==> config.mk <==
export PLATFORM = ihp-sg13g2
export DESIGN_NAME = result_drain
export DESIGN_NICKNAME = d
export VERILOG_FILES = /design/src/rtl/result_drain.sv
export SDC_FILE = /design/constraint.sdc
export NUM_CORES = 2
export LEC_CHECK = 0
export BUFFER_PORTS_ARGS = -buffer_cell sg13g2_buf_2
export CAP_MARGIN = 20
export CELL_PAD_IN_SITES_DETAIL_PLACEMENT = 0
export CELL_PAD_IN_SITES_GLOBAL_PLACEMENT = 2
export CORE_ASPECT_RATIO = 1.25
export CORE_MARGIN = 17
export CORE_UTILIZATION = 38
export CTS_CLUSTER_DIAMETER = 50
export DETAILED_ROUTE_END_ITERATION = 7
export PLACE_DENSITY_LB_ADDON = 0.1
export SLEW_MARGIN = 20
export SYNTH_ARGS = -nofsm -noshare
export SYNTH_HDL_FRONTEND = slang
export SYNTH_SLANG_ARGS = --single-unit
export TNS_END_PERCENT = 5
==> constraint.sdc <==
create_clock -name clk -period 2.3 [get_ports clk]
set_input_delay 0.23 -clock clk [delete_from_list [all_inputs] [get_ports clk]]
set_output_delay 0.23 -clock clk [all_outputs]
set_load 0.05 [all_outputs]
==> src/rtl/result_drain.sv <==
// result_drain: streams rows of a results SRAM out as one signed lane per ready/valid beat.
module result_drain #(
  parameter int ADDRESSSIZE    = 10,
  parameter int PARTIAL_SUM_BW = 24,
  parameter int MATRIX_SIZE    = 32
) (
  input  logic                                   clk,
  input  logic                                   rst,
  input  logic                                   start,
  input  logic [ADDRESSSIZE-1:0]                 row_count,
  output logic                                   sram_rd_en,
  output logic [ADDRESSSIZE-1:0]                 sram_rd_address,
  input  logic [PARTIAL_SUM_BW*MATRIX_SIZE-1:0]  sram_rd_data,
  output logic [PARTIAL_SUM_BW-1:0]              out_data,
  output logic                                   out_valid,
  input  logic                                   out_ready,
  output logic                                   out_row_end,
  output logic                                   out_last,
  output logic                                   busy,
  output logic                                   done
);
  localparam int LW = MATRIX_SIZE > 1 ? $clog2(MATRIX_SIZE) : 1;
  typedef enum logic [2:0] {IDLE, RD, LD, SEND, DONE} state_t;
  state_t                              state;
  logic [ADDRESSSIZE-1:0]              row, count;
  logic [LW-1:0]                       lane;
  logic [PARTIAL_SUM_BW*MATRIX_SIZE-1:0] lanes;
  logic [ADDRESSSIZE:0]                row_next;
  logic                                lane_last;
  // one extra bit so row+1 never wraps when row_count is at its maximum
  assign row_next    = {1'b0, row} + 1'b1;
  assign lane_last   = lane == LW'(MATRIX_SIZE - 1);
  assign out_data    = out_valid ? lanes[lane*PARTIAL_SUM_BW +: PARTIAL_SUM_BW] : '0;
  assign out_row_end = out_valid && lane_last;
  assign out_last    = out_row_end && row == count - 1'b1;
  always_ff @(posedge clk) begin
    if (rst) begin
      state           <= IDLE;
      row             <= '0;
      count           <= '0;
      lane            <= '0;
      lanes           <= '0;
      sram_rd_en      <= 1'b0;
      sram_rd_address <= '0;
      out_valid       <= 1'b0;
      busy            <= 1'b0;
      done            <= 1'b0;
    end else begin
      sram_rd_en <= 1'b0;
      done       <= 1'b0;
      case (state)
        IDLE: if (start) begin
          count <= row_count;
          row   <= '0;
          busy  <= 1'b1;
          if (row_count != '0) begin
            state           <= RD;
            sram_rd_en      <= 1'b1;
            sram_rd_address <= '0;
          end else begin
            state <= DONE;
            done  <= 1'b1;
          end
        end
        RD: state <= LD;
        LD: begin
          lanes     <= sram_rd_data;
          lane      <= '0;
          out_valid <= 1'b1;
          state     <= SEND;
        end
        SEND: if (out_ready) begin
          lane <= lane + 1'b1;
          if (lane_last) begin
            out_valid <= 1'b0;
            if (row_next < {1'b0, count}) begin
              row             <= row_next[ADDRESSSIZE-1:0];
              sram_rd_en      <= 1'b1;
              sram_rd_address <= row_next[ADDRESSSIZE-1:0];
              state           <= RD;
            end else begin
              done  <= 1'b1;
              state <= DONE;
            end
          end
        end
        DONE: begin
          busy  <= 1'b0;
          state <= IDLE;
        end
        default: state <= IDLE;
      endcase
    end
  end
endmodule

==> results.cfg <==
[sta]
worst_slew_pin_slew_ns = 0.524
hold_violations = 0
whs_ns = 0.0574
slew-limit-headroom_pct = 79.1
drv_fanout = 1
finalMaxSlewViolations = 0
rsz0062_at_grt = yes
worst_slack_ns = -0.0742
fmax_mhz = 421
period_share_pct = 103
fin_setup_tns_ns = -0.144
finClkSkew_ns = 0.00835
setup_violations = 4
min_period_ns = 2.37

[setup_path]
rrSetupSlack_ns = 0.32
cp_slowest_cell = o21ai_1
critPathCaptureType = output port
crit_buf_inv = 4
cp_max_fo = 7
cp_top_family = compound AO/OA/AOI/OAI gates
crit_required_ns = 2.07
r2r-start = row[0]$_SDFFE_PP0P_
worstSetupPathType = flip-flop to output port
path_cells = buf_8, buf_16, buf_1, mux4_1, o21ai_1, a221oi_1, buf_2
crit_path_start = lane[0]$_SDFFE_PP0P_
cp.arrival_ns = 2.14
slowest_delay_ns = 0.42
start_kind = flip-flop

[yosys]
syn-mean-instance-area_um2 = 17.4
netlist-cell-type-count = 35
ys.warnings.count = 1
ys_ff_latch = 810
synth-seq-area-share_pct = 53.7
netlist_area_mm2 = 0.0739
netlist_instances = 4247

[detailed_routing]
viasPerCell = 5.49
post-route-drc-count = 0
wl_per_cell_um = 34.7
drt_iter0_markers = 2333
routed_wl_um = 244000
vias = 38690
ant_nets = 0
drt_first_pass_iters = 4

[placement]
post_dp_cell_area_mm2 = 0.0892
io_buffers = 821
gp_congestion = 0.588
place_hpwl_um = 201000
place_ws_ns = 0.119

[global_route]
grt.overflow.total = 0
antenna_found_initial = 3
grt_pass1_vias = 40831
gr-usage-all-layers_pct = 13.7
grt_pass1_wl_um = 340000
grt_max_degree = 17

[final_layout]
final_cell_mix = nand2_1 (1592), buf_2 (866), a21oi_1 (837)
final_common_cell = nand2_1
final_nets = 7765
fillers = 10147
final_area_mm2 = 0.111
drive_gt1_share_pct = 17.6
antenna_cells = 0
area_growth_pct = 49.8

[floorplan]
num_rows = 129
die_w_um = 428
initial_utilization_pct = 38.5
dieArea_mm2 = 0.226
die_h_um = 527
coreArea_mm2 = 0.192
io_pins = 822
taps = 0

[outcome]
status = finished, violations left
failed_checks = fanout limit, setup timing

[cts]
cts_buffers = 173
htreeDepth = 5
cts_root_buffer = buf_16
clk_path_buf_depth = 4
cts_sinks = 810
clk_latency_ns = 0.41
clkTransAtPathRegs_ns = 0.02
cts_tree = done

[job]
drv_cap = 0

[worst_hold_path]
min_from = sram_rd_data[552]
worstHoldPathType = primary input to flip-flop

[power_and_ir_drop]
p_leak_nw = 5910
ir_drop_mv = 26.7
power_mw = 49.5
p_per_area_mw_per_mm2 = 447
## synthesized netlist by cell type
cell type  count  area, um2
a221oi_1      20        290
dfrbpq_1     810      39700
buf_16         3        136
nand4_1        7       76.2
and2_1        22        200
xor2_1         3       43.5
or2_1          8       72.6
and3_1         2       25.4
xnor2_1        1       14.5
a21o_1        21        267
and4_1         8        116
nand2_1     1594      11600
nand2b_2       1       14.5
a22oi_1       10        108
buf_1        327       2370
and3_2         1       12.7
inv_1         13       70.8
or4_1          2       29.0
nor3_1         9       81.6
nand2b_1      61        553
tiehi          1       7.26
nor2_1        31        225
buf_2         41        372
mux4_1       193       7350
a21oi_1      856       7770
nor4_1         8       87.1
buf_8          8        189
mux2_1        41        744
nand3b_1       3       38.1
nand3_1       17        154
nor2b_1       31        281
nor2_2         2       21.8
o21ai_1       83        753
buf_4          6       87.1
or3_1          3       38.1
## final cells by class
cell class	count	area, um2	share of cell area [%]
sequential	810	39700	35.9
clock inverter	42	276	0.249
multi-input combinational	3038	31100	28.2
clock buffer	198	8650	7.83
tie	810	5880	5.32
inverter	13	72.6	0.0656
timing repair buffer	2137	24900	22.5
## worst paths after layout
kind	end	depth (start not counted)
setup / recovery	out_data[5]	7
hold / removal	lanes[552]$_SDFFE_PP0P_	3
setup reg to reg	sram_rd_address[9]$_SDFFE_PP0P_	10
hold reg to reg	lanes[667]$_SDFFE_PP0P_	2
## cells by family after synthesis
logic type	count (synthesis)	synth area share, %
compound gates	990	12.4
xor+xnor	4	0.0786
buf+inv	398	4.37
flops	810	53.7
mux	234	11.0
other cells	1	0.00983
simple gates	1810	18.4
## timing repair
action / 4_1_cts / 5_1_grt
gates resized for setup: 117 / 56
endpoints found under the hold margin: 704 / 3
setup buffers: 2 / 4
endpoints found under the setup margin: 24 / 25
pin swaps: 14 / 7
hold buffers: 704 / 3
## power breakdown
part | internal [mW] | switching, mW
logic | 4.02 | 5.05
clock network | 12.1 | 5.23
registers | 22.1 | 0.926
total | 38.3 | 11.2
## layer usage
| metal | vias up | wire [um] | GRT usage (%) |
|---|---|---|---|
| Metal1 | 20018 | - | - |
| Metal2 | 17975 | 123000 | 31.9 |
| Metal3 | 693 | 115000 | 23.2 |
| Metal4 | 4 | 6160 | 0.273 |
| Metal5 | - | 27 | 0 |
## metrics by stage
stage          util (%)  instances
6_report           57.6       7048
5_1_grt            57.6       7048
4_1_cts            57.4       7041
3_5_place_dp       46.5       6095
3_3_place_gp       46.5       6095
2_1_floorplan         -       5056
## state kept, by name (all words and copies together) (netlist names)
name	count
busy	1
count	10
done	1
lane	5
lanes	768
out_valid	1
row	10
sram_rd_address	10
sram_rd_en	1
state	3
## tightest hold or removal path: cells and delay by family
kind | cells | cell delay, ns
simple gates | 1 | 0.07
compound gates | 1 | 0.07
buf+inv | 1 | 0.06
No activity file was read; power rests on OpenSTA's default activity.
